`src/rtl/micro_sequencer_if.sv`:
```
// Decode-to-sequencer handshake and micro-op output bundle.
// The decode/control side holds the master modport; the sequencer holds the slave modport.
interface micro_sequencer_if;
   logic        flush_pipeline;
   logic        in_valid;
   logic [91:0] idecode_cu_interface;
   logic        cu_stall;
   logic        seq_ready;
   logic        uop_valid;
   logic [7:0]  uop_addr;
   logic [2:0]  uop_index;
   logic        uop_last;
   logic [31:0] uop_instr;
   logic        uop_br_pred;
   logic [7:0]  uop_br_addr;
   logic [7:0]  uop_nt_addr;
   logic        busy;

   modport master (
      output flush_pipeline, in_valid, idecode_cu_interface, cu_stall,
      input  seq_ready, uop_valid, uop_addr, uop_index, uop_last,
             uop_instr, uop_br_pred, uop_br_addr, uop_nt_addr, busy
   );

   modport slave (
      input  flush_pipeline, in_valid, idecode_cu_interface, cu_stall,
      output seq_ready, uop_valid, uop_addr, uop_index, uop_last,
             uop_instr, uop_br_pred, uop_br_addr, uop_nt_addr, busy
   );
endinterface

```
`src/rtl/micro_sequencer.sv`:
```
// Expands each decoded instruction into ucnt+1 consecutive microcode ROM addresses.
// state  | meaning
// S_IDLE | no micro-op on the outputs; ready for a new entry unless stalled
// S_RUN  | emitting base+idx; new entry accepted only on the last micro-op
module micro_sequencer (
   input  logic              clk,
   input  logic              rst,
   micro_sequencer_if.slave  sif
);
   typedef enum logic {S_IDLE = 1'b0, S_RUN = 1'b1} state_t;

   state_t      state_q, state_n;
   logic [7:0]  base_q, base_n;
   logic [2:0]  cnt_q, cnt_n;
   logic [2:0]  idx_q, idx_n;
   logic [31:0] instr_q, instr_n;
   logic        pred_q, pred_n;
   logic [7:0]  br_addr_q, br_addr_n;
   logic [7:0]  nt_addr_q, nt_addr_n;

   logic [91:0] bus;
   logic [31:0] d_instr;
   logic [7:0]  d_uaddr;
   logic [2:0]  d_ucnt;
   logic [7:0]  d_nt_addr;
   logic [7:0]  d_br_addr;
   logic        d_pred;
   logic        unused_bits;

   assign bus         = sif.idecode_cu_interface;
   assign d_instr     = bus[31:0];
   assign d_uaddr     = bus[39:32];
   assign d_ucnt      = bus[42:40];
   assign d_nt_addr   = bus[82:75];
   assign d_br_addr   = bus[90:83];
   assign d_pred      = bus[91];
   assign unused_bits = ^bus[74:43];

   logic active, last, ready, accept;

   assign active = (state_q == S_RUN);
   assign last   = active && (idx_q == cnt_q);
   assign ready  = !sif.cu_stall && (!active || last);
   assign accept = sif.in_valid && ready && !sif.flush_pipeline;

   always_ff @(posedge clk or posedge rst) begin
      if (rst) begin
         state_q   <= S_IDLE;
         base_q    <= '0;
         cnt_q     <= '0;
         idx_q     <= '0;
         instr_q   <= '0;
         pred_q    <= 1'b0;
         br_addr_q <= '0;
         nt_addr_q <= '0;
      end else begin
         state_q   <= state_n;
         base_q    <= base_n;
         cnt_q     <= cnt_n;
         idx_q     <= idx_n;
         instr_q   <= instr_n;
         pred_q    <= pred_n;
         br_addr_q <= br_addr_n;
         nt_addr_q <= nt_addr_n;
      end
   end

   always_comb begin
      state_n   = state_q;
      base_n    = base_q;
      cnt_n     = cnt_q;
      idx_n     = idx_q;
      instr_n   = instr_q;
      pred_n    = pred_q;
      br_addr_n = br_addr_q;
      nt_addr_n = nt_addr_q;
      if (sif.flush_pipeline) begin
         // Flush keeps the latched instruction/branch fields for later inspection.
         state_n = S_IDLE;
         idx_n   = '0;
      end else if (accept) begin
         instr_n   = d_instr;
         pred_n    = d_pred;
         br_addr_n = d_br_addr;
         nt_addr_n = d_nt_addr;
         idx_n     = '0;
         if (d_uaddr != 8'hFF) begin
            state_n = S_RUN;
            base_n  = d_uaddr;
            cnt_n   = d_ucnt;
         end else begin
            state_n = S_IDLE;
         end
      end else if (active && !sif.cu_stall) begin
         if (idx_q < cnt_q) begin
            idx_n = idx_q + 3'd1;
         end else begin
            state_n = S_IDLE;
            idx_n   = '0;
         end
      end
   end

   assign sif.seq_ready   = ready;
   assign sif.uop_valid   = active;
   assign sif.uop_addr    = base_q + {5'b0, idx_q};
   assign sif.uop_index   = idx_q;
   assign sif.uop_last    = last;
   assign sif.busy        = active && !last;
   assign sif.uop_instr   = instr_q;
   assign sif.uop_br_pred = pred_q;
   assign sif.uop_br_addr = br_addr_q;
   assign sif.uop_nt_addr = nt_addr_q;
endmodule

```
`src/flat_wrapper.sv`:
```
// flat-port wrapper written by rule: the top's interface ports become plain ports
module micro_sequencer_flat 
  (clk, rst, sif_flush_pipeline, sif_in_valid, sif_idecode_cu_interface, sif_cu_stall, sif_seq_ready, sif_uop_valid, sif_uop_addr, sif_uop_index, sif_uop_last, sif_uop_instr, sif_uop_br_pred, sif_uop_br_addr, sif_uop_nt_addr, sif_busy);
  micro_sequencer_if sif_i ();
  input  logic clk;
  input  logic rst;
  input wire logic [$bits(sif_i.flush_pipeline)-1:0] sif_flush_pipeline;
  input wire logic [$bits(sif_i.in_valid)-1:0] sif_in_valid;
  input wire logic [$bits(sif_i.idecode_cu_interface)-1:0] sif_idecode_cu_interface;
  input wire logic [$bits(sif_i.cu_stall)-1:0] sif_cu_stall;
  output wire logic [$bits(sif_i.seq_ready)-1:0] sif_seq_ready;
  output wire logic [$bits(sif_i.uop_valid)-1:0] sif_uop_valid;
  output wire logic [$bits(sif_i.uop_addr)-1:0] sif_uop_addr;
  output wire logic [$bits(sif_i.uop_index)-1:0] sif_uop_index;
  output wire logic [$bits(sif_i.uop_last)-1:0] sif_uop_last;
  output wire logic [$bits(sif_i.uop_instr)-1:0] sif_uop_instr;
  output wire logic [$bits(sif_i.uop_br_pred)-1:0] sif_uop_br_pred;
  output wire logic [$bits(sif_i.uop_br_addr)-1:0] sif_uop_br_addr;
  output wire logic [$bits(sif_i.uop_nt_addr)-1:0] sif_uop_nt_addr;
  output wire logic [$bits(sif_i.busy)-1:0] sif_busy;
  assign sif_i.flush_pipeline = sif_flush_pipeline;
  assign sif_i.in_valid = sif_in_valid;
  assign sif_i.idecode_cu_interface = sif_idecode_cu_interface;
  assign sif_i.cu_stall = sif_cu_stall;
  assign sif_seq_ready = sif_i.seq_ready;
  assign sif_uop_valid = sif_i.uop_valid;
  assign sif_uop_addr = sif_i.uop_addr;
  assign sif_uop_index = sif_i.uop_index;
  assign sif_uop_last = sif_i.uop_last;
  assign sif_uop_instr = sif_i.uop_instr;
  assign sif_uop_br_pred = sif_i.uop_br_pred;
  assign sif_uop_br_addr = sif_i.uop_br_addr;
  assign sif_uop_nt_addr = sif_i.uop_nt_addr;
  assign sif_busy = sif_i.busy;
  micro_sequencer u_core (.clk(clk), .rst(rst), .sif(sif_i));
endmodule
```
`config.mk`:
```
export PLATFORM = asap7
export DESIGN_NAME = micro_sequencer_flat
export DESIGN_NICKNAME = d
export VERILOG_FILES = /design/src/rtl/micro_sequencer_if.sv /design/src/rtl/micro_sequencer.sv /design/src/flat_wrapper.sv
export SDC_FILE = /design/constraint.sdc
export NUM_CORES = 1
export LEC_CHECK = 0
export ABC_AREA = 1
export BUFFER_PORTS_ARGS = -buffer_cell BUFx3_ASAP7_75t_R
export CORE_ASPECT_RATIO = 0.8
export CORE_UTILIZATION = 53
export CORNER = BC
export DETAILED_ROUTE_END_ITERATION = 8
export HOLD_SLACK_MARGIN = 3.0
export PLACE_DENSITY = 0.87
export SYNTH_ARGS = -nofsm -noshare
export SYNTH_HDL_FRONTEND = slang
export SYNTH_SLANG_ARGS = --single-unit
```
`constraint.sdc`:
```
# times in ps, capacitances in fF
create_clock -name clk -period 535 [get_ports clk]
set_input_delay 107 -clock clk [delete_from_list [all_inputs] [get_ports clk]]
set_output_delay 107 -clock clk [all_outputs]
set_load 10 [all_outputs]
```
==> results.sh, run 1 <==
export IMPL_grt_pass1_wl_mm=1.493
export IMPL_avgSynthCellArea_um2=0.1454
export IMPL_area_growth_pct=34.80
export IMPL_std_cell_rows=30
export IMPL_die_w_um=12.44
export IMPL_slew_violations=0
export IMPL_max_stage_delay_ps=68
export IMPL_die_area_um2=128.8
export IMPL_grt_usage_pct=9.100
export IMPL_gr_total_overflow=0
export IMPL_startpoint_type="register"
export IMPL_clkSinkCount=64
export IMPL_dp_worst_setup_slack_ps=186.5
export IMPL_avgRoutedWirePerCell_um=1.618
export IMPL_wl_um=929
export IMPL_critPathMaxFanout=7
export IMPL_hold_depth=1
export IMPL_power_density_nw_per_um2=16030
export IMPL_rsz0062_at_grt="false"
export IMPL_synth_top_area_share_pct=52.46
export IMPL_finalHoldViolCount=0
export IMPL_layoutNonFillerInstCount=574
export IMPL_crit_family="simple AND/OR/NAND/NOR gates"
export IMPL_gp_congestion=0.5589
export IMPL_outcome="complete, no violations"
export IMPL_cts_buffers_inserted=9
export IMPL_drc_errors=0
export IMPL_yosys_top_cells_area="DFFASRHQNx1 52%, NOR2x1 11%, AO21x1 9.8%"
export IMPL_cts_buffer_depth=2
export IMPL_initialDrtViolationCount=37
export IMPL_synth_compound_area_share_pct=14.91
export IMPL_yosys_area_share_adder_pct=0.8827
export IMPL_yosysTopAreaCell="DFFASRHQNx1"
export IMPL_core_um2=83.98
export IMPL_cp_slowest_cell="DFFASRHQNx1"
export IMPL_cp_num_buf_inv=2
export IMPL_tritoncts="built"
export IMPL_postCtsHoldBufs=0
export IMPL_ys_seq_area_share_pct=52.46
export IMPL_fin_ws_ps=133.5
export IMPL_cts_setup_buffers=0
export IMPL_initial_utilization_pct=55.07
export IMPL_worst_ep_required_time_ps=428
export IMPL_htreeDepth=3
export IMPL_clk_pin_slew_ps=26
export IMPL_netlist_area_um2=46.25
export IMPL_ant_nets=0
export IMPL_cts_resized_gates=0
export IMPL_dp_cells=558
export IMPL_cap_violations=0
export IMPL_drive_above_1_share_pct=32.10
export IMPL_root_buffer="BUFx2"
export IMPL_dp_hpwl_um=740
export IMPL_pin_count=161
export IMPL_fin_skew_ps=3.750
export IMPL_ys_seq_elements=64
export IMPL_layout_min_cycle_time_ps=401.5
export IMPL_end_kind="output port"
export IMPL_synthSimpleGateAreaFrac_pct=18.63
export IMPL_synth_comb_area_leader="simple AND/OR/NAND/NOR gates"
export IMPL_finalSetupTns_ps=0
export IMPL_dr_pass1_iters=3
export IMPL_io_buffers=128
export IMPL_vias_per_cell=5.760
export IMPL_grt_max_degree=65
export IMPL_crit_chain="NOR2x1, FAx1, INVx1, FAx1, NOR2x1, AND3x1, NAND2x1, XOR2x2, BUFx3"
export IMPL_n_antenna_cell=0
export IMPL_fmax_mhz=2491
export IMPL_fin_nets=608
export IMPL_die_h_um=10.35
export IMPL_syn_instance_count=318
export IMPL_worstPathArrival_ps=295
export IMPL_grt_pass1_vias=3168
export IMPL_timing_final_setup_violations=0
export IMPL_ys_warn_count=1
export IMPL_clock_latency_ps=46
export IMPL_vdd_drop_max_v=0.006046
export IMPL_critical_path_class="register to output port"
export IMPL_vias=3306
export IMPL_worst_pin_slew_ps=212.5
export IMPL_min_path_type="register to register"
export IMPL_cp_depth=9
export IMPL_r2r_cells=7
export IMPL_final_period_utilization_pct=75.05
export IMPL_max_slew_margin_rel_pct=33.61
export IMPL_p_leak_nw=29.50
export IMPL_synthXorXnorAreaFrac_pct=3.846
export IMPL_synth_distinct_cells=26
## sequential cells by signal, indices dropped and copies added (netlist names)
name	cells
u_core.sif.uop_instr	32
u_core.base_q	8
u_core.sif.uop_br_addr	8
u_core.sif.uop_nt_addr	8
u_core.cnt_q	3
u_core.sif.uop_index	3
u_core.sif.uop_br_pred	1
u_core.sif.uop_valid	1
## placed cells by master, fill, tap and decap left out
cell type and n:
NOR3x2 1, OAI22x1 1, INVx3 2, NAND3x1 11
FAx1 2, INVx5 2, INVx4 2, AOI21x1 5
BUFx2 9, AND2x2 4, OAI21x1 13, BUFx3 129
INVx2 2, NAND2x1 6, INVx1 67, AO21x1 52
TIEHIx1 64, OR3x1 1, XNOR2x2 3, BUFx8 1
AND4x1 2, DFFASRHQNx1 64, XOR2x1 1, AND3x1 2
BUFx6f 1, NAND2x2 1, NOR2x1 58, OA21x2 1
XOR2x2 7
## report_power, final
group | switching, mW | internal (mW)
combinational | 0.371 | 0.209
clock | 0.0709 | 0.0384
sequential | 0.0583 | 0.252
## layout make-up
type,count,area (um^2)
multi-input cells,171,17.70
well taps,60,1.750
clock inverters,6,0.5249
flip-flops and latches,64,24.26
fillers,437,21.64
repair buffers,130,11.43
inverters,69,3.047
tie cells,64,2.799
clock buffers,10,0.8311
## metrics by stage
| step | area (um^2) | hold WS (ps) | util [%] | power [mW] |
|---|---|---|---|---|
| after floorplan | 49.00 | 36.97 | - | 0.7545 |
| after global placement | 60.99 | 38.09 | 72.62 | 0.8900 |
| after detailed placement | 60.99 | 38.60 | 72.62 | 0.8973 |
| after CTS | 62.34 | 38.91 | 74.24 | 1.005 |
| after global routing | 62.34 | 39.63 | 74.24 | 1.028 |
| final | 62.34 | 38.89 | 74.24 | 0.9996 |
## final timing paths
| path | slack (ps) | end | startpoint |
|---|---|---|---|
| max | 133 | sif_uop_addr[7] | u_core.sif.uop_index[0] |
| max reg2reg | 242 | u_core.base_q[1] | u_core.cnt_q[2] |
| max in group asynchronous | 386 | u_core.sif.uop_instr[17] | rst |
| min | 39 | u_core.base_q[5] | u_core.base_q[5] |
| min in group asynchronous | 100 | u_core.sif.uop_instr[0] | rst |
| min reg2reg | 39 | u_core.base_q[5] | u_core.base_q[5] |
## cells in the mapped netlist, drive strengths merged
cell       count
INV           69
DFFASRHQN     64
NOR2          58
AO21          52
BUF           13
OAI21         13
NAND3         11
XOR2           8
NAND2          7
AOI21          5
AND2           4
XNOR2          3
AND3           2
AND4           2
FA             2
NOR3           1
OA21           1
OAI22          1
OR3            1
TIEHI          1
## cells by family (layout without fill, tap and decap cells)
logic type / Yosys count / in the layout
adders and majority gates: 2 / 2
AOI/OAI and AO/OA: 72 / 72
and+or+nand+nor: 86 / 86
xor gates and xnor gates: 11 / 11
other: 1 / 64
DFF: 64 / 64
buffers and inverters: 82 / 215
## metal layers
| layer | vias to the layer above | part of all wire, % | wire length, um | track usage, % |
|---|---|---|---|---|
| M7 | - | 0 | 0 | 0 |
| M6 | 0 | 0 | 0 | 0 |
| M5 | 0 | 6.9 | 64 | 4.410 |
| M4 | 79 | 16 | 145 | 5.832 |
| M3 | 249 | 47 | 433 | 16.98 |
| M2 | 1700 | 31 | 286 | 18.06 |
| M1 | 1278 | - | - | - |
Note: power is estimated with default switching activity, not from simulation.
==> run 2: changes to the inputs <==
--- a/config.mk
+++ b/config.mk
@@ -8,11 +8,11 @@
 export ABC_AREA = 1
 export BUFFER_PORTS_ARGS = -buffer_cell BUFx3_ASAP7_75t_R
 export CORE_ASPECT_RATIO = 0.8
-export CORE_UTILIZATION = 53
+export CORE_UTILIZATION = 44
 export CORNER = BC
 export DETAILED_ROUTE_END_ITERATION = 8
 export HOLD_SLACK_MARGIN = 3.0
-export PLACE_DENSITY = 0.87
+export PLACE_DENSITY = 0.78
 export SYNTH_ARGS = -nofsm -noshare
 export SYNTH_HDL_FRONTEND = slang
 export SYNTH_SLANG_ARGS = --single-unit
==> constraint.sdc (replaced) <==
# times in ps, capacitances in fF
create_clock -name clk -period 340 [get_ports clk]
set_input_delay 68 -clock clk [delete_from_list [all_inputs] [get_ports clk]]
set_output_delay 68 -clock clk [all_outputs]
set_load 10 [all_outputs]
==> run 2 against run 1 <==
  * Power rose by 61%
  * Clock power is 83% higher
  * Combinational power rose by 60%
  * Critical endpoint unchanged
  * First-iteration DRC count up 65%
  * Critical path type unchanged
  * Largest cell class unchanged
  * Highest routed layer unchanged
==> results.sh, run 2 (same netlist as run 1, synthesis figures left out) <==
export IMPL_outcome="complete, no violations"
export IMPL_grt_usage_pct=7.803
export IMPL_n_antenna_cell=0
export IMPL_io_buffers=128
export IMPL_dp_hpwl_um=718.5
export IMPL_clkSinkCount=64
export IMPL_clk_pin_slew_ps=18
export IMPL_root_buffer="BUFx4"
export IMPL_avgRoutedWirePerCell_um=1.593
export IMPL_fmax_mhz=3064
export IMPL_largest_reg_flops=32
export IMPL_p_switching_mw=0.7836
export IMPL_power_share_switching_pct=48.67
export IMPL_dr_pass1_iters=3
export IMPL_worstPathArrival_ps=258
export IMPL_cts_buffers_inserted=9
export IMPL_wl_m2_um=329
export IMPL_worst_pin_slew_ps=207.2
export IMPL_die_h_um=11.17
export IMPL_cap_violations=0
export IMPL_finish_utilization_pct=62.30
export IMPL_tritoncts="built"
export IMPL_max_slew_margin_rel_pct=35.25
export IMPL_vdd_drop_max_v=0.004245
export IMPL_wl_um=932
export IMPL_finalHoldViolCount=0
export IMPL_initial_utilization_pct=45.56
export IMPL_grt_max_degree=65
export IMPL_finalSetupTns_ps=0
export IMPL_wl_m3_um=408
export IMPL_vias_per_cell=5.696
export IMPL_grt_pass1_vias=3232
export IMPL_seq_power_share_pct=29.9
export IMPL_cts_resized_gates=0
export IMPL_layout_min_cycle_time_ps=326.4
export IMPL_std_cell_rows=33
export IMPL_dr_wl_m4_um=136
export IMPL_fin_skew_ps=2.456
export IMPL_final_common_cell="BUFx3"
export IMPL_ant_nets=0
export IMPL_drc_errors=0
export IMPL_startpoint_type="register"
export IMPL_final_period_utilization_pct=96.00
export IMPL_core_um2=101.5
export IMPL_die_area_um2=150.4
export IMPL_initialDrtViolationCount=61
export IMPL_pwr_share_comb_pct=57.8
export IMPL_gr_usage_m4_pct=4.418
export IMPL_worst_ep_required_time_ps=272
export IMPL_total_power_mw=1.610
export IMPL_slew_violations=0
export IMPL_min_path_type="primary input to register"
export IMPL_final_cell_mix="133 x BUFx3, 67 x INVx1, 64 x DFFASRHQNx1, 64 x TIEHIx1, 58 x NOR2x1"
export IMPL_power_frac_clock_pct=12.3
export IMPL_fin_nets=613
export IMPL_clock_latency_ps=45
export IMPL_timing_final_setup_violations=0
export IMPL_grt_pass1_wl_mm=1.501
export IMPL_p_leak_nw=30.31
export IMPL_area_growth_pct=36.76
export IMPL_rsz0062_at_grt="false"
export IMPL_end_kind="output port"
export IMPL_gp_congestion=0.5478
export IMPL_drive_above_1_share_pct=32.76
export IMPL_cts_buffer_depth=2
export IMPL_critical_path_class="register to output port"
export IMPL_vias=3332
export IMPL_die_w_um=13.46
export IMPL_grtUsagem2_pct=16.79
export IMPL_busiest_layer="M2"
export IMPL_grt_util_m3_pct=14.14
export IMPL_pin_count=161
export IMPL_critPathMaxFanout=3
export IMPL_htreeDepth=3
export IMPL_power_density_nw_per_um2=25450
export IMPL_internal_power_mw=0.8263
export IMPL_gr_total_overflow=0
run 2: cell count changes in the layout (fill, tap and decap cells not counted):
cell and change:
BUFx6f +1, INVx5 -1, INVx3 -1, BUFx3 +4, BUFx4 +9, BUFx2 -7
run 2: path summary, 6_finish.rpt:
kind	cells past startpoint	endpoint	startpoint	slack, ps
max in group asynchronous	2	u_core.sif.uop_instr[0]	rst	234
min	2	u_core.sif.uop_nt_addr[7]	sif_idecode_cu_interface[82]	32
min reg2reg	1	u_core.base_q[5]	u_core.base_q[5]	38
min in group asynchronous	2	u_core.sif.uop_instr[20]	rst	65
max	9	sif_uop_addr[7]	u_core.base_q[0]	14
max reg2reg	7	u_core.sif.uop_instr[30]	u_core.sif.uop_index[2]	83
run 2: what timing repair did:
item	in CTS	in global routing
hold buffers	0	0
pin swaps	0	2
endpoints found under the setup margin	1	1
setup buffers	1	2
cloned	0	0
run 2: cell type report:
cell class / count / area [um^2]
timing repair buffer: 135 / 11.93
sequential: 64 / 24.26
clock inverter: 4 / 0.3499
multi-input combinational: 171 / 17.70
tie: 64 / 2.799
clock buffer: 12 / 1.239
fill: 530 / 38.27
inverter: 69 / 3.047
tap: 66 / 1.925
run 2: metal layers:
layer,vias to the layer above,part of all wire [%]
M7,-,0
M6,0,0
M5,0,6.2
M4,70,15
M3,241,44
M2,1734,35
M1,1287,-
run 2: power groups by stage:
stage | Sequential [mW] | Clock, mW | Combinational (mW)
after global routing | 0.488 | 0.209 | 0.958
after floorplan | 0.479 | 0 | 0.708
after CTS | 0.482 | 0.202 | 0.931
after global placement | 0.487 | 0 | 0.921
final | 0.481 | 0.199 | 0.930
after detailed placement | 0.489 | 0 | 0.926
run 2: metrics by stage:
step	cell area, um^2	setup slack (ps)	cells	hold slack (ps)
floorplan	49.00	30.59	381	36.97
global placement	61.40	51.04	566	38.12
detailed placement	61.40	49.00	566	38.27
CTS	63.07	6.808	583	31.19
global route	63.25	1.390	585	28.74
finish	63.25	13.61	585	31.52
run 2: critical path: stages (launching register included):
cell,delay [ps]
DFFASRHQNx1,46
NOR2x1,16
FAx1,19
INVx1,12
FAx1,24
NOR2x1,20
AND3x1,19
NAND2x1,10
XOR2x2,25
BUFx3,20
==> run 3: changes to the inputs <==
--- a/config.mk
+++ b/config.mk
@@ -5,12 +5,12 @@
 export SDC_FILE = /design/constraint.sdc
 export NUM_CORES = 1
 export LEC_CHECK = 0
-export ABC_AREA = 1
 export BUFFER_PORTS_ARGS = -buffer_cell BUFx3_ASAP7_75t_R
 export CORE_ASPECT_RATIO = 0.8
 export CORE_UTILIZATION = 44
 export CORNER = BC
 export DETAILED_ROUTE_END_ITERATION = 8
+export GPL_ROUTABILITY_DRIVEN = 0
 export HOLD_SLACK_MARGIN = 3.0
 export PLACE_DENSITY = 0.78
 export SYNTH_ARGS = -nofsm -noshare
==> run 3 against run 2 <==
  * Utilization shrank 0.35 points
  * Non-clock buffer count stayed put
  * Synthesized cell count is 1.6% lower
==> results.sh, run 3 <==
export IMPL_clock_latency_ps=45
export IMPL_postPlaceCellArea_um2=60.07
export IMPL_max_slew_margin_rel_pct=29.66
export IMPL_fin_ws_ps=9.050
export IMPL_cts_buffer_depth=2
export IMPL_startpoint_type="register"
export IMPL_wl_mm=1.015
export IMPL_final_period_utilization_pct=97.34
export IMPL_core_um2=100.6
export IMPL_clk_pin_slew_ps=16
export IMPL_whs_ps=32.41
export IMPL_synth_top_area_share_pct=53.40
export IMPL_layoutNonFillerInstCount=575
export IMPL_yosysTopAreaCell="DFFASRHQNx1"
export IMPL_largest_reg_flops=32
export IMPL_finalHoldViolCount=0
export IMPL_slew_violations=0
export IMPL_gr_total_overflow=0
export IMPL_clkSinkCount=64
export IMPL_vdd_drop_max_v=0.008394
export IMPL_fmax_mhz=3022
export IMPL_vias_per_cell=6.045
export IMPL_syn_instance_count=313
export IMPL_die_area_um2=148.1
export IMPL_timing_final_setup_violations=0
export IMPL_wl_m3_um=445
export IMPL_die_w_um=13.36
export IMPL_critical_path_class="register to output port"
export IMPL_r2r_cells=6
export IMPL_dp_cells=556
export IMPL_synthTopCellsByCount="70 x INVx1, 64 x DFFASRHQNx1, 55 x AO21x1, 55 x OA21x2, 14 x BUFx2"
export IMPL_dp_hpwl_um=739.5
export IMPL_fin_nets=603
export IMPL_cp_slowest_cell="DFFASRHQNx1"
export IMPL_grt_pass1_wl_mm=1.643
export IMPL_worst_ep_required_time_ps=272
export IMPL_final_cell_mix="135 x BUFx3, 68 x INVx1, 64 x DFFASRHQNx1, 64 x TIEHIx1"
export IMPL_ant_nets=0
export IMPL_synth_async_reset_ratio_pct=100.0
export IMPL_cp_depth=9
export IMPL_tritoncts="built"
export IMPL_outcome="complete, no violations"
export IMPL_avgSynthCellArea_um2=0.1451
export IMPL_postCtsHoldBufs=0
export IMPL_synth_most_common_cell="INVx1"
export IMPL_final_common_cell="BUFx3"
export IMPL_fin_skew_ps=2.458
export IMPL_drc_errors=0
export IMPL_grt_max_degree=65
export IMPL_vias=3476
export IMPL_end_kind="output port"
export IMPL_finalSetupTns_ps=0
export IMPL_htreeDepth=3
export IMPL_wl_m2_um=398
export IMPL_layout_min_cycle_time_ps=331.0
export IMPL_n_antenna_cell=0
export IMPL_ys_seq_elements=64
export IMPL_ys_warn_count=1
export IMPL_pin_count=161
export IMPL_hold_depth=3
export IMPL_ys_seq_area_share_pct=53.40
export IMPL_dr_wl_m4_um=129
export IMPL_grt_usage_pct=8.644
export IMPL_netlist_area_um2=45.43
export IMPL_finish_utilization_pct=61.95
export IMPL_yosys_top_cells_area="DFFASRHQNx1 53%, OA21x2 12%, AO21x1 11%"
export IMPL_cts_buffers_inserted=9
export IMPL_crit_family="simple AND/OR/NAND/NOR gates"
export IMPL_worstPathArrival_ps=263
export IMPL_die_h_um=11.09
export IMPL_worst_pin_slew_ps=225.1
export IMPL_cap_violations=0
export IMPL_grt_pass1_vias=3414
export IMPL_root_buffer="BUFx4"
export IMPL_cp_num_buf_inv=2
export IMPL_power_density_nw_per_um2=20850
export IMPL_critPathMaxFanout=3
export IMPL_fin_area_um2=62.30
export IMPL_max_stage_delay_ps=46
export IMPL_total_power_mw=1.299
export IMPL_crit_chain="NOR2x1, FAx1, INVx1, FAx1, OR3x1, OR2x2, NOR2x1, XNOR2x2, BUFx3"
export IMPL_initial_utilization_pct=45.18
export IMPL_area_growth_pct=37.13
export IMPL_p_leak_nw=31.09
export IMPL_synthFlopType="DFFASRHQNx1"
export IMPL_std_cell_rows=33
export IMPL_drive_above_1_share_pct=44.01
export IMPL_dr_pass1_iters=3
export IMPL_avgRoutedWirePerCell_um=1.765
export IMPL_initialDrtViolationCount=49
export IMPL_io_buffers=128
export IMPL_synth_distinct_cells=28
export IMPL_fill_cells=556
export IMPL_dp_worst_setup_slack_ps=29.84
export IMPL_min_path_type="primary input to register"
## run 3: changes by cell type after synthesis, sizes merged, moves of 4 or more
| cell | delta |
|---|---|
| AO21 | +4 |
| AOI22 | +6 |
| BUF | +5 |
| NAND3 | -11 |
| NOR2 | -55 |
| OA21 | +54 |
| OAI21 | -11 |
| XOR2 | -4 |
## run 3: logic make-up (layout without fill, tap and decap cells)
| logic type | count (synthesis) | in the layout | share of synthesized area [%] |
|---|---|---|---|
| AO/OA/AOI/OAI | 124 | 124 | 27.05 |
| AND/OR/NAND/NOR | 26 | 26 | 5.552 |
| flip-flops | 64 | 64 | 53.40 |
| XOR/XNOR | 7 | 7 | 2.535 |
| other | 1 | 64 | 0.09628 |
| adder cells (fa/ha/maj) | 2 | 2 | 0.8986 |
| buffers and inverters | 89 | 222 | 10.46 |
## run 3: layer usage
layer  GRT usage [%]  vias to the layer above  part of all wire, %
M4             4.522                       56                   13
M5             2.638                        0                  4.1
M6                 0                        0                    0
M3             14.76                      262                   44
M2             21.12                     1845                   39
M1                 -                     1313                    -
M7                 0                        -                    0
## run 3: power breakdown
part,switching [mW],internal (mW)
clock network,0.0995,0.137
logic,0.413,0.254
registers,0.0319,0.363
total,0.544,0.755
## run 3: repair_timing
item	4_1_cts	5_1_grt
pin swaps	1	1
setup endpoints to repair	2	1
setup buffers	2	1
resized for setup	1	0
## run 3: worst paths after layout
check / startpoint / endpoint / slack [ps]
hold reg to reg: u_core.sif.uop_valid / u_core.sif.uop_valid / 44
setup reg to reg: u_core.sif.uop_index[1] / u_core.sif.uop_nt_addr[1] / 44
setup / recovery: u_core.base_q[0] / sif_uop_addr[7] / 9
hold / removal: sif_idecode_cu_interface[37] / u_core.base_q[5] / 32
min in group asynchronous: rst / u_core.sif.uop_index[2] / 62
max in group asynchronous: rst / u_core.sif.uop_instr[2] / 227
## run 3: cell type report
class	count	area, um^2	share of cell area [%]
repair buffers	135	11.81	18.96
clock buffers	15	1.881	3.019
tie cells	64	2.799	4.493
flip-flops and latches	64	24.26	38.94
multi-input cells	159	16.37	26.28
inverters	71	3.178	5.102
clock inverters	1	0.07290	0.1170
well taps	66	1.925	3.089
## run 3: worst reg2reg max path: stages (launching register included)
cell and delay [ps]:
DFFASRHQNx1 47, BUFx3 20, XNOR2x1 15, OA211x2 31
AO21x2 43, NAND2x2 74, OA21x2 53
